$ cat config.mk
export PLATFORM = ihp-sg13g2
export DESIGN_NAME = mul_seq_flat
export DESIGN_NICKNAME = d
export VERILOG_FILES = /design/src/rtl/mul_seq_if.sv /design/src/rtl/mul_seq.sv /design/src/flat_wrapper.sv
export SDC_FILE = /design/constraint.sdc
export NUM_CORES = 1
export LEC_CHECK = 0
export ABC_CLOCK_PERIOD_IN_PS = 4120
export BUFFER_PORTS_ARGS = -buffer_cell sg13g2_buf_2
export CAP_MARGIN = 20
export CELL_PAD_IN_SITES_DETAIL_PLACEMENT = 0
export CELL_PAD_IN_SITES_GLOBAL_PLACEMENT = 2
export CORE_ASPECT_RATIO = 0.75
export CORE_MARGIN = 25
export CORE_UTILIZATION = 40
export CTS_BUF_LIST = sg13g2_buf_2 sg13g2_buf_4 sg13g2_buf_8
export CTS_CLUSTER_DIAMETER = 80
export DETAILED_ROUTE_END_ITERATION = 8
export PLACE_DENSITY_LB_ADDON = 0.1
export SYNTH_ARGS = -nofsm -noshare
export SYNTH_HDL_FRONTEND = slang
export SYNTH_SLANG_ARGS = --single-unit
$ cat constraint.sdc
create_clock -name clk -period 4.12 [get_ports clk]
set_input_delay 0.824 -clock clk [delete_from_list [all_inputs] [get_ports clk]]
set_output_delay 0.824 -clock clk [all_outputs]
set_load 0.05 [all_outputs]
$ cat src/rtl/mul_seq_if.sv
// mul_seq_if: EX-stage <-> multiply sequencer request/response bundle.
// Ports: start/aluop/a/b run from the EX stage to the sequencer; stall/done/result run back.
// master = EX stage (drives the request), slave = mul_seq (drives the response).
interface mul_seq_if #(
  parameter int WIDTH = 32
);
  logic             start;
  logic [3:0]       aluop;
  logic [WIDTH-1:0] a;
  logic [WIDTH-1:0] b;
  logic             stall;
  logic             done;
  logic [WIDTH-1:0] result;

  modport master (
    output start, aluop, a, b,
    input  stall, done, result
  );

  modport slave (
    input  start, aluop, a, b,
    output stall, done, result
  );
endinterface

$ cat src/rtl/mul_seq.sv
// mul_seq: iterative shift-add multiplier for mul / mulh / mulhu (aluop 0101/0110/0111).
// Latency: load at the start edge, WIDTH RUN cycles, done one cycle later (MUL_EARLY_OUT_EN: RUN ends once the multiplier runs out of ones).
// Backpressure: stall is held high from the accepted start through the last RUN cycle; the EX stage freezes on it.
// Ports: clk, rst (sync, active-high), bus (mul_seq_if.slave: start, aluop, a, b -> stall, done, result).
// Optional macro: MUL_EARLY_OUT_EN.
module mul_seq #(
  parameter int WIDTH = 32,
  parameter int CNT_W = 6
) (
  input  logic      clk,
  input  logic      rst,
  mul_seq_if.slave  bus
);

  localparam logic [3:0] OP_MUL   = 4'b0101;
  localparam logic [3:0] OP_MULH  = 4'b0110;
  localparam logic [3:0] OP_MULHU = 4'b0111;

  typedef enum logic [1:0] {IDLE, RUN, DONE} state_t;

  state_t               state_q, state_d;
  logic [2*WIDTH-1:0]   mcand;
  logic [WIDTH-1:0]     mplier;
  logic [2*WIDTH-1:0]   acc;
  logic [CNT_W-1:0]     cnt;
  logic                 neg;
  logic                 hi_sel;
  logic [WIDTH-1:0]     result_q;

  logic                 valid_op;
  logic                 is_mulh;
  logic                 load;
  logic                 last;
  logic [WIDTH-1:0]     a_mag, b_mag;
  logic [2*WIDTH-1:0]   acc_nxt;
  logic [2*WIDTH-1:0]   prod;

  assign valid_op = (bus.aluop == OP_MUL) || (bus.aluop == OP_MULH) || (bus.aluop == OP_MULHU);
  assign is_mulh  = (bus.aluop == OP_MULH);
  // A new op is accepted whenever the sequencer is not mid-run, including back-to-back from DONE.
  assign load     = (state_q != RUN) && bus.start && valid_op;

  // Signed magnitude for mulh; the most-negative value maps to 2^(WIDTH-1), which is exact as unsigned.
  assign a_mag = (is_mulh && bus.a[WIDTH-1]) ? -bus.a : bus.a;
  assign b_mag = (is_mulh && bus.b[WIDTH-1]) ? -bus.b : bus.b;

  // The final iteration's add is folded in here so the registered result includes it.
  assign acc_nxt = mplier[0] ? (acc + mcand) : acc;
  assign prod    = neg ? -acc_nxt : acc_nxt;

`ifdef MUL_EARLY_OUT_EN
  // Stop once the remaining multiplier bits after this shift are all zero.
  assign last = (cnt == CNT_W'(WIDTH-1)) || (mplier[WIDTH-1:1] == '0);
`else
  assign last = (cnt == CNT_W'(WIDTH-1));
`endif

  always_comb begin
    state_d   = state_q;
    bus.stall = 1'b0;
    bus.done  = 1'b0;
    case (state_q)
      IDLE: begin
        if (load) begin
          state_d   = RUN;
          bus.stall = 1'b1;
        end
      end
      RUN: begin
        bus.stall = 1'b1;
        if (last) state_d = DONE;
      end
      DONE: begin
        bus.done = 1'b1;
        if (load) begin
          state_d   = RUN;
          bus.stall = 1'b1;
        end else begin
          state_d = IDLE;
        end
      end
      default: state_d = IDLE;
    endcase
  end

  always_ff @(posedge clk) begin
    if (rst) begin
      state_q  <= IDLE;
      mcand    <= '0;
      mplier   <= '0;
      acc      <= '0;
      cnt      <= '0;
      neg      <= 1'b0;
      hi_sel   <= 1'b0;
      result_q <= '0;
    end else begin
      state_q <= state_d;
      if (load) begin
        mcand  <= {{WIDTH{1'b0}}, a_mag};
        mplier <= b_mag;
        acc    <= '0;
        cnt    <= '0;
        neg    <= is_mulh && (bus.a[WIDTH-1] ^ bus.b[WIDTH-1]);
        hi_sel <= (bus.aluop != OP_MUL);
      end else if (state_q == RUN) begin
        acc    <= acc_nxt;
        mcand  <= mcand << 1;
        mplier <= mplier >> 1;
        cnt    <= cnt + CNT_W'(1);
        if (last) result_q <= hi_sel ? prod[2*WIDTH-1:WIDTH] : prod[WIDTH-1:0];
      end
    end
  end

  assign bus.result = result_q;

endmodule

$ cat src/flat_wrapper.sv
// flat-port wrapper written by rule: the top's interface ports become plain ports
module mul_seq_flat 
#(
  parameter int WIDTH = 32,
  parameter int CNT_W = 6
)
  (clk, rst, bus_start, bus_aluop, bus_a, bus_b, bus_stall, bus_done, bus_result);
  mul_seq_if #(.WIDTH(WIDTH)) bus_i ();
  input  logic clk;
  input  logic rst;
  input wire logic [$bits(bus_i.start)-1:0] bus_start;
  input wire logic [$bits(bus_i.aluop)-1:0] bus_aluop;
  input wire logic [$bits(bus_i.a)-1:0] bus_a;
  input wire logic [$bits(bus_i.b)-1:0] bus_b;
  output wire logic [$bits(bus_i.stall)-1:0] bus_stall;
  output wire logic [$bits(bus_i.done)-1:0] bus_done;
  output wire logic [$bits(bus_i.result)-1:0] bus_result;
  assign bus_i.start = bus_start;
  assign bus_i.aluop = bus_aluop;
  assign bus_i.a = bus_a;
  assign bus_i.b = bus_b;
  assign bus_stall = bus_i.stall;
  assign bus_done = bus_i.done;
  assign bus_result = bus_i.result;
  mul_seq #(.WIDTH(WIDTH), .CNT_W(CNT_W)) u_core (.clk(clk), .rst(rst), .bus(bus_i));
endmodule
======== After elaboration in Yosys (flattened, before gate mapping) ========
Index checks and enable logic that the tools add are counted.
Widths: inputs -> output; s select.
operators by class
  add/subtract/negate cells ............... 5
  equal/unequal tests ..................... 10
  multiplexer cells ....................... 16
  bitwise gates (word level) .............. 2
  reductions and logical operators ........ 13
operators by type and width
  operator             count
  $mux 32              7
  $mux 64              2
  $add 64x64->64       1
  $neg 32->32          2
  $neg 64->64          1
  $eq 4x3->1 const B   3
  $add 6x1->6 const B  1
  $eq 6x5->1 const B   1
  $ne 2x1->1 const B   3
  $pmux 2 s3           1
  $logic_and 1x1->1    5
  $mux 2               2
  $ne 4x3->1 const B   1
  $reduce_or 2->1      2
  $mux 1               3
  $reduce_and 3->1     1
  $eq 2x1->1 const B   1
  $eq 2x2->1 const B   1
  $logic_not 2->1      1
  $logic_or 1x1->1     2
  $pmux 1 s2           1
  $reduce_and 2->1     1
  $reduce_bool 2->1    1
  $not 1->1            1
  $xor 1x1->1          1
word-level totals
  flip-flop bits (word level) ............. 202
  output and inout bits ................... 34
  logic and storage cells ................. 55

======== Depth between registers and ports, before layout ========
Gate-level depths: netlist (run 1).
  depth in word-level cells ............... 6
  gate-level depth with buffers ........... 29

======== Worst setup path after synthesis (run 1) ========
OpenSTA, ideal clock, no wires.
  path kind ............................... register to register
  start point ............................. reg u_core.acc[0]
  end point ............................... reg u_core.result_q[31], in the netlist u_core.bus.result[31]
  setup time .............................. 138 ps
  arrival ................................. 3358 ps
  slack ................................... 624 ps
  cell stages (with the launch flop) ...... 28
  path buffers ............................ 9
  period minus slack after synthesis ...... 3496 ps
  path through ............................ dfrbpq_1 > buf_16 > and2_2 > buf_8 > a221oi_1 > a221oi_1 > buf_4 > nand2b_1 > a221oi_1 > mux2_1 > xor2_1 > nand4_1 > buf_1 > or4_1 > buf_4 > nor3_2 > buf_8 > nand4_1 > buf_4 > nor4_2 > buf_8 > nand4_1 > buf_4 > nor4_2 > nand3_1 > o21ai_1 > xnor2_1 > a221oi_1
on the way
  longest elaborated chain between the ends .. 5
ends and longest elaborated chain
  element                 line            source
  from (decl)             mul_seq.sv:24   logic [2*WIDTH-1:0] acc;
  from (signal assigned)  mul_seq.sv:106  acc <= acc_nxt;
  $add 64x64->64          mul_seq.sv:48   assign acc_nxt = mplier[0] ? (acc + mcand) : acc;
  $mux 64 *               mul_seq.sv:48
  $neg 64->64             mul_seq.sv:49   assign prod = neg ? -acc_nxt : acc_nxt;
  $mux 64 *               mul_seq.sv:49
  $mux 32 *               mul_seq.sv:110  if (last) result_q <= hi_sel ? prod[2*WIDTH-1:WIDTH] : prod[WIDTH-1:0];
  to (signal assigned)    mul_seq.sv:110
  to (decl)               mul_seq.sv:28   logic [WIDTH-1:0] result_q;
Every way passes the cells marked *; elsewhere a longest branch is shown, timed or not.
A chain may end at the register's enable or synchronous reset.

======== Final worst setup path (run 1) ========
  start point ............................. reg u_core.mcand[6]
  end point ............................... reg u_core.result_q[31], in the netlist u_core.bus.result[31]
on the way
  longest elaborated chain between the ends .. 5
ends and longest elaborated chain
  element                 line            source
  from (decl)             mul_seq.sv:22   logic [2*WIDTH-1:0] mcand;
  from (signal assigned)  mul_seq.sv:99   mcand <= {{WIDTH{1'b0}}, a_mag};
  from (signal assigned)  mul_seq.sv:107  mcand <= mcand << 1;
  $add 64x64->64 *        mul_seq.sv:48
  $mux 64 *               mul_seq.sv:48
  $neg 64->64             mul_seq.sv:49
  $mux 64 *               mul_seq.sv:49
  $mux 32 *               mul_seq.sv:110
Marked as above.

==> impl_metrics.tcl, run 1 <==
set metrics [dict create \
    synth.distinct_cells 36 \
    h-tree-depth 3 \
    core_area_mm2 0.0864 \
    synth_area_per_cell_um2 12.2 \
    cts_buffers 40 \
    cp_max_fo 7 \
    vdd_drop_max_mv 3.70 \
    hold_viol 0 \
    syn-cell-area_mm2 0.0350 \
    r2r_cells 22 \
    skew_ns 0.0166 \
    tap_cells 0 \
    num_rows 67 \
    grt_pass1_vias 19700 \
    drive_gt1_share_pct 6.14 \
    wirelength_mm 93.4 \
    cts_max_path_buffers 3 \
    die_w_um 392 \
    whs_ns 0.291 \
    min_period_over_period_pct 92.4 \
    wl_per_cell_um 29.4 \
    fp.dieH_um 306 \
    clk_pin_slew_worst_paths_ns 0.03 \
    fillCellCount 5609 \
    p_leak_uw 3.12 \
    grt_pass1_wl_mm 140 \
    hold-path-cell-count 2 \
    clock-sinks 202 \
    drc 0 \
    synth_cells 2874 \
    vias_per_cell 6.17 \
    ys.warnings.count 1 \
    min_period_ns 3.81 \
    report.final.slew_viol_count 0 \
    vias 19600 \
    placed_area_mm2 0.0365 \
    final_cell_area_mm2 0.0379 \
    fin_total_pwr_uw 4540 \
    grt_max_degree 9 \
    worst_pin_slew_ns 0.858 \
    critPathRequiredTime_ns 4.28 \
    num_antenna_cells 0 \
    critPathKind "flip-flop to flip-flop" \
    dp_hpwl_mm 76.6 \
    cp-start-kind "flip-flop" \
    nNetsFinal 3233 \
    slew_headroom_pct 65.8 \
    drtIter0Drc 1213 \
    routabilityCongestion 0.513 \
    dr.pass1.iters 5 \
    cp-end-kind "flip-flop" \
    grt_use_total_pct 9.97 \
    dp_cells 3088 \
    syn_to_final_growth_pct 8.29 \
    ios 105 \
    outcome "finished clean" \
    tns_ns 0 \
    ys.flop_type "dfrbpq_1" \
    antenna_left 0 \
    maxCapViolations 0 \
    cts_root_buffer "buf_8" \
    crit_arrival_ns 3.97 \
    power_density_mw_per_mm2 120 \
    tritoncts "built" \
    antenna_found_initial 0 \
    port_buffers 104 \
    grt_overflow_total 0 \
    fmaxAchievable_mhz 263 \
    grt_setup_unrepaired "no" \
    stdcell_count 3175 \
    finalSetupViolCount 0 \
    die_area_mm2 0.120 \
    start_util_pct 40.5 \
    cts_hold_buf 0 \
    yosysSeqAreaShare_pct 28.2 \
    hp-class "flip-flop to flip-flop" \
    clk_latency_ns 0.32 \
    drv_fanout 0 \
    ys_ff_latch 202 \
]
## path summary, 6_finish.rpt
check	startpoint	to	slack (ns)
worst min-delay path	u_core.mplier[2]$_SDFFE_PP0P_	u_core.mplier[1]$_SDFFE_PP0P_	0.29
worst max register to register	u_core.mcand[6]$_SDFFE_PP0P_	u_core.bus.result[31]$_SDFFE_PP0P_	0.31
worst min register to register	u_core.mplier[2]$_SDFFE_PP0P_	u_core.mplier[1]$_SDFFE_PP0P_	0.29
worst max-delay path	u_core.mcand[6]$_SDFFE_PP0P_	u_core.bus.result[31]$_SDFFE_PP0P_	0.31
## cell usage after synthesis (20+ instances only)
cell type | number | area share, %
nand2_1 | 430 | 8.9
nor2_1 | 344 | 7.1
buf_1 | 270 | 5.6
a21oi_1 | 249 | 6.4
o21ai_1 | 248 | 6.4
dfrbpq_1 | 202 | 28
xnor2_1 | 158 | 6.5
xor2_1 | 105 | 4.4
nor3_1 | 86 | 2.2
inv_1 | 80 | 1.2
nand3_1 | 70 | 1.8
and2_1 | 64 | 1.7
a221oi_1 | 58 | 2.4
buf_2 | 56 | 1.5
nand2b_1 | 54 | 1.4
or2_1 | 53 | 1.4
a21o_1 | 45 | 1.6
a22oi_1 | 44 | 1.4
nand4_1 | 39 | 1.2
nor4_1 | 33 | 1.0
nand3b_1 | 28 | 1.0
nor2b_1 | 28 | 0.73
and3_1 | 26 | 0.94
or3_1 | 26 | 0.94
mux2_1 | 20 | 1.0
## metal layers
metal | routed length (µm) | up-vias | GRT usage (%) | part of all wire [%]
Metal5 | 24 | - | 0 | 0.026
Metal4 | 2440 | 6 | 0.256 | 2.6
Metal3 | 47100 | 398 | 18.6 | 50
Metal2 | 43900 | 9021 | 21.3 | 47
Metal1 | - | 10200 | - | -
## cell families (layout without fill, tap and decap cells)
| family | count (synthesis) | count (layout) | share of synthesized area, % |
|---|---|---|---|
| buffers and inverters | 422 | 522 | 9.26 |
| AND/OR/NAND/NOR | 1317 | 1317 | 31.9 |
| XOR/XNOR | 263 | 263 | 10.9 |
| flip-flops | 202 | 202 | 28.2 |
| multiplexers | 22 | 22 | 1.25 |
| AO/OA/AOI/OAI | 647 | 647 | 18.4 |
| other | 1 | 202 | 0.0207 |
## worst max-delay path: stages (launching register included)
cell      delay (ns)
dfrbpq_1        0.23
buf_1           0.17
a22oi_1         0.15
o21ai_1         0.18
and3_1          0.18
a21o_1          0.11
a21o_1          0.19
a21o_2          0.23
a221oi_1        0.11
buf_2           0.11
o21ai_1         0.18
a21o_1          0.13
nand4_1         0.10
buf_2           0.15
or4_1           0.24
nor4_1          0.18
nand4_1         0.15
buf_1           0.17
nor4_2          0.14
nand3_1         0.17
o21ai_1         0.13
xnor2_1         0.08
a221oi_1        0.16
## registers in the layout, summed over array words and instances, names as in the netlist
signal             flops
u_core.cnt             6
u_core.acc            64
u_core.mplier         32
u_core.hi_sel          1
u_core.mcand          64
u_core.neg             1
u_core.bus.result     32
u_core.state_q         2
## timing repair
action / in CTS / in global routing
gates resized for setup: 0 / 12
endpoints found under the setup margin: 0 / 31
setup buffers: 0 / 32
## power breakdown
group          internal (µW)  switching (µW)
Clock                    803             629
Sequential              2680            21.3
Combinational            136             266
## layout by cell type (no fill, tap or decap), types with 14 or more instances in the layout
cell        n
buf_8      45
buf_1     267
nand3_1    70
nor4_1     29
a21o_1     43
o21ai_1   248
nand3b_1   28
and4_1     14
nor2_1    344
or2_1      53
a221oi_1   58
xor2_1    105
mux2_1     20
nor3_1     85
nand4_1    39
a22oi_1    44
nand2_1   430
dfrbpq_1  202
or3_1      26
buf_2     119
and2_1     64
a21oi_1   245
nand2b_1   53
inv_1      84
tiehi     202
xnor2_1   158
nor2b_1    28
and3_1     26
## stage by stage
stage	util (%)	worst slack (ns)
6_report	43.9	0.313
3_3_place_gp	42.2	0.0938
2_1_floorplan	-	0.624
5_1_grt	43.9	0.00305
3_5_place_dp	42.2	0.0548
4_1_cts	43.5	0.0100
## final cells by class
cell class | count | area (µm²) | share of cell area (%)
clock inverter | 11 | 90.7 | 0.239
sequential | 202 | 9900 | 26.1
tie | 202 | 1470 | 3.86
clock buffer | 44 | 1040 | 2.74
multi-input combinational | 2249 | 22000 | 57.9
inverter | 80 | 435 | 1.15
timing repair buffer | 387 | 3040 | 8.02
(Power assumes the default switching activity.)
==> inputs of run 2 (changes only) <==
Settings changed: CAP_MARGIN 20 to default, GPL_TIMING_DRIVEN from default to 0.
==> impl_metrics.tcl, run 2 (synthesis results as in run 1) <==
set metrics [dict create \
    drive_gt1_share_pct 8.43 \
    cts_root_buffer "buf_8" \
    cts_buffers 39 \
    cts_hold_buf 0 \
    outcome "finished clean" \
    grt_pass1_vias 21200 \
    core_area_mm2 0.0864 \
    setup_slack_ns 0.116 \
    nNetsFinal 3520 \
    grt_pass1_wl_mm 164 \
    skew_ns 0.0178 \
    vdd_drop_max_mv 3.76 \
    ios 105 \
    grt_setup_unrepaired "yes" \
    grt_overflow_total 0 \
    vias 21600 \
    clk_pin_slew_worst_paths_ns 0.04 \
    grt_use_total_pct 12.2 \
    cp_max_fo 8 \
    antenna_found_initial 0 \
    port_buffers 97 \
    cts_max_path_buffers 3 \
    wl_per_cell_um 33.3 \
    maxCapViolations 0 \
    final_util_pct 46.9 \
    worst_pin_slew_ns 0.547 \
    slew_headroom_pct 78.2 \
    hp-class "flip-flop to flip-flop" \
    route.metal3.wl_mm 59.4 \
    metal2Wirelength_mm 49.4 \
    num_rows 67 \
    cp-start-kind "flip-flop" \
    routabilityCongestion 0.518 \
    vias_per_cell 6.23 \
    die_area_mm2 0.120 \
    p_leak_uw 2.97 \
    drtIter0Drc 1551 \
    fmaxAchievable_mhz 250 \
    start_util_pct 40.5 \
    report.final.slew_viol_count 0 \
    min_period_ns 4.00 \
    mostFrequentLayoutCells "buf_1, nand2_1, nor2_1" \
    antenna_left 0 \
    dp_cells 3328 \
    tap_cells 0 \
    h-tree-depth 3 \
    clk_latency_ns 0.31 \
    wl_metal4_mm 4.49 \
    critPathRequiredTime_ns 4.31 \
    fin_total_pwr_uw 4680 \
    min_period_over_period_pct 97.2 \
    syn_to_final_growth_pct 15.6 \
    fp.dieH_um 306 \
    num_antenna_cells 0 \
    tritoncts "built" \
    drc 0 \
    top_regs "u_core.acc (64), u_core.mcand (64)" \
    power_density_mw_per_mm2 116 \
    dp_hpwl_mm 95.5 \
    critPathKind "flip-flop to flip-flop" \
    final_common_cell "buf_1" \
    drv_fanout 0 \
    hold_viol 0 \
    post-place-ws_ns -1.65 \
    dr.pass1.iters 5 \
    clock-sinks 202 \
    stdcell_count 3465 \
    die_w_um 392 \
    crit_arrival_ns 4.19 \
    wirelength_mm 116 \
    grt_max_degree 9 \
    finalSetupViolCount 0 \
    cp-end-kind "flip-flop" \
]
## run 2: final timing paths
check | startpoint | end | cells past startpoint | slack [ns]
setup reg to reg | u_core.mcand[8]$_SDFFE_PP0P_ | u_core.bus.result[21]$_SDFFE_PP0P_ | 26 | 0.12
setup / recovery | u_core.mcand[8]$_SDFFE_PP0P_ | u_core.bus.result[21]$_SDFFE_PP0P_ | 26 | 0.12
hold reg to reg | u_core.mplier[29]$_SDFFE_PP0P_ | u_core.mplier[28]$_SDFFE_PP0P_ | 2 | 0.29
hold / removal | u_core.mplier[29]$_SDFFE_PP0P_ | u_core.mplier[28]$_SDFFE_PP0P_ | 2 | 0.29
## run 2: stage by stage
step                      instance area [µm²]  TNS (ns)  hold slack [ns]
final                                   40500         0            0.285
after global routing                    40500   -0.0937            0.300
after CTS                               40100         0            0.292
after detailed placement                38500    -64.64            0.281
after global placement                  37400    -13.87            0.280
after floorplan                         36500         0            0.272
## run 2: cell type report
class,instances,area [µm²]
Buffer,335,2690
Clock buffer,45,1060
Clock inverter,12,98.0
Fill cell,5590,45900
Inverter,80,435
Multi-Input combinational cell,2249,22000
Sequential cell,202,9900
Tie cell,202,1470
Timing Repair Buffer,340,2860
## run 2: what timing repair did
action                     in CTS  in global routing
pin swaps                      16                 38
resized for setup              39                 27
setup endpoints to repair      57                 42
setup buffers                  41                 52
hold endpoints to repair        0                  0
## run 2: per-layer routing
layer   global-route usage, %  share of wire (%)  up-vias
Metal4                  0.302                3.9       61
Metal1                      -                  -    10700
Metal5                  0.733                1.9        -
Metal3                   23.1                 51      763
Metal2                   24.5                 43    10000
## run 2: critical path: stages, from the launching register on
cell and delay (ns):
dfrbpq_1 0.17, buf_2 0.09, buf_2 0.13, a22oi_1 0.09, buf_2 0.12, o21ai_1 0.12
a221oi_1 0.28, or3_1 0.18, a21o_1 0.11, buf_1 0.15, a21o_1 0.16, nand2b_1 0.10
xor2_1 0.24, mux2_1 0.22, nor3_2 0.18, nand4_1 0.16, buf_4 0.12, nor4_2 0.12
buf_8 0.12, buf_16 0.07, nand3_1 0.07, buf_4 0.12, nor3_2 0.15, o21ai_1 0.10
a221oi_1 0.34, a21oi_1 0.09, nor2_1 0.06
## run 2: power by group
part / total (µW) / internal, µW / switching (µW)
combinational: 530 / 189 / 341
clock: 1460 / 823 / 638
sequential: 2690 / 2680 / 6.11
==> inputs of run 3 (changes only) <==
Settings changed: PLACE_DENSITY from default to 0.95, PLACE_DENSITY_LB_ADDON 0.1 to default.
==> impl_metrics.tcl, run 3 (synthesis results as in run 1) <==
set metrics [dict create \
    crit_arrival_ns 4.21 \
    outcome "finished clean" \
    fmaxAchievable_mhz 247 \
    cts_buffers 38 \
    num_rows 67 \
    vias 21700 \
    dp_cells 3328 \
    die_w_um 392 \
    clock-sinks 202 \
    port_buffers 97 \
    dp_hpwl_mm 92.9 \
    h-tree-depth 3 \
    cts_hold_buf 0 \
    setup_slack_ns 0.0671 \
    clk_pin_slew_worst_paths_ns 0.04 \
    p_leak_uw 2.99 \
    syn_to_final_growth_pct 15.4 \
    cts_root_buffer "buf_8" \
    grt_pass1_wl_mm 162 \
    grt_use_total_pct 11.9 \
    hold_viol 0 \
    worst_pin_slew_ns 0.542 \
    stdcell_count 3454 \
    drtIter0Drc 1606 \
    core_area_mm2 0.0864 \
    mostFrequentLayoutCells "buf_1, nand2_1, nor2_1" \
    drive_gt1_share_pct 8.48 \
    vdd_drop_max_mv 3.23 \
    cpPeakStageDelay_ns 0.24 \
    hp-class "flip-flop to flip-flop" \
    vias_per_cell 6.29 \
    final_common_cell "buf_1" \
    drv_fanout 0 \
    tap_cells 0 \
    num_antenna_cells 0 \
    cts_max_path_buffers 3 \
    top_regs "u_core.acc (64), u_core.mcand (64)" \
    min_period_over_period_pct 98.4 \
    skew_ns 0.0156 \
    crit_slowest_cell "and2_1" \
    die_area_mm2 0.120 \
    min_period_ns 4.05 \
    grt_setup_unrepaired "yes" \
    wirelength_mm 113 \
    wl_per_cell_um 32.8 \
    finalSetupViolCount 0 \
    grt_max_degree 9 \
    tritoncts "built" \
    grt_overflow_total 0 \
    report.final.slew_viol_count 0 \
    drc 0 \
    nNetsFinal 3514 \
    fp.dieH_um 306 \
    cp_max_fo 8 \
    antenna_found_initial 0 \
    grt_pass1_vias 21100 \
    slew_headroom_pct 78.4 \
    start_util_pct 40.5 \
    ios 105 \
    post-place-ws_ns -1.05 \
    maxCapViolations 0 \
    antenna_left 0 \
    clk_latency_ns 0.31 \
    power_density_mw_per_mm2 114 \
    routabilityCongestion 0.542 \
    fillCellCount 5543 \
    cp-start-kind "flip-flop" \
    critPathKind "flip-flop to flip-flop" \
    cp-end-kind "flip-flop" \
    critPathRequiredTime_ns 4.27 \
    dr.pass1.iters 5 \
]
[run 3: cell count changes in the layout (fill, tap and decap cells not counted), sizes merged]
cell / previous run / this run
inv: 92 / 88
buf: 720 / 713
[run 3: what timing repair did]
action | CTS | global route
setup buffers | 45 | 43
pin swaps | 16 | 40
resized for setup | 26 | 43
endpoints found under the setup margin | 56 | 41
[run 3: path summary, 6_finish.rpt]
kind	cells after the start	end	start	slack, ns
max	25	u_core.bus.result[31]$_SDFFE_PP0P_	u_core.mcand[9]$_SDFFE_PP0P_	0.07
min	2	u_core.mplier[24]$_SDFFE_PP0P_	u_core.mplier[25]$_SDFFE_PP0P_	0.29
max reg2reg	25	u_core.bus.result[31]$_SDFFE_PP0P_	u_core.mcand[9]$_SDFFE_PP0P_	0.07
min reg2reg	2	u_core.mplier[24]$_SDFFE_PP0P_	u_core.mplier[25]$_SDFFE_PP0P_	0.29
[run 3: report_power, final]
part | total (µW) | switching [µW] | internal, µW
clock | 1410 | 627 | 783
combinational | 522 | 337 | 184
sequential | 2690 | 6.20 | 2680
total | 4620 | 970 | 3650
[run 3: worst max-delay path, delay by kind of cell, from the launching register on]
kind | cells | cell delay [ns]
buf+inv | 7 | 0.76
xor+xnor | 3 | 0.49
simple gates | 9 | 1.55
mux | 1 | 0.22
flops | 1 | 0.17
compound gates | 5 | 0.71
[run 3: routing by layer]
metal / vias to the layer above / track usage, % / wire length (µm)
Metal5: - / 0.353 / 1350
Metal4: 64 / 0.579 / 6240
Metal3: 971 / 22.3 / 57400
Metal2: 9972 / 24.5 / 48200
Metal1: 10700 / - / -
[run 3: final cells by class]
class	instances	area [µm²]	area share, %
Timing Repair Buffer	337	2820	6.98
Multi-Input combinational cell	2249	22100	54.6
Tie cell	202	1470	3.63
Sequential cell	202	9900	24.5
Inverter	80	435	1.08
Buffer	333	2640	6.54
Clock buffer	43	1010	2.51
Clock inverter	8	70.8	0.175
[run 3: per-stage QoR]
step / utilization [%] / hold slack, ns / area (µm²) / setup TNS, ns / total power [µW]
final: 46.8 / 0.290 / 40400 / 0 / 4620
after global routing: 46.8 / 0.307 / 40400 / -0.268 / 4760
after CTS: 46.3 / 0.291 / 40100 / 0 / 4590
after detailed placement: 44.5 / 0.282 / 38500 / -34.55 / 3190
after global placement: 43.2 / 0.279 / 37400 / -7.16 / 3150
after floorplan: - / 0.272 / 36500 / 0 / 3010
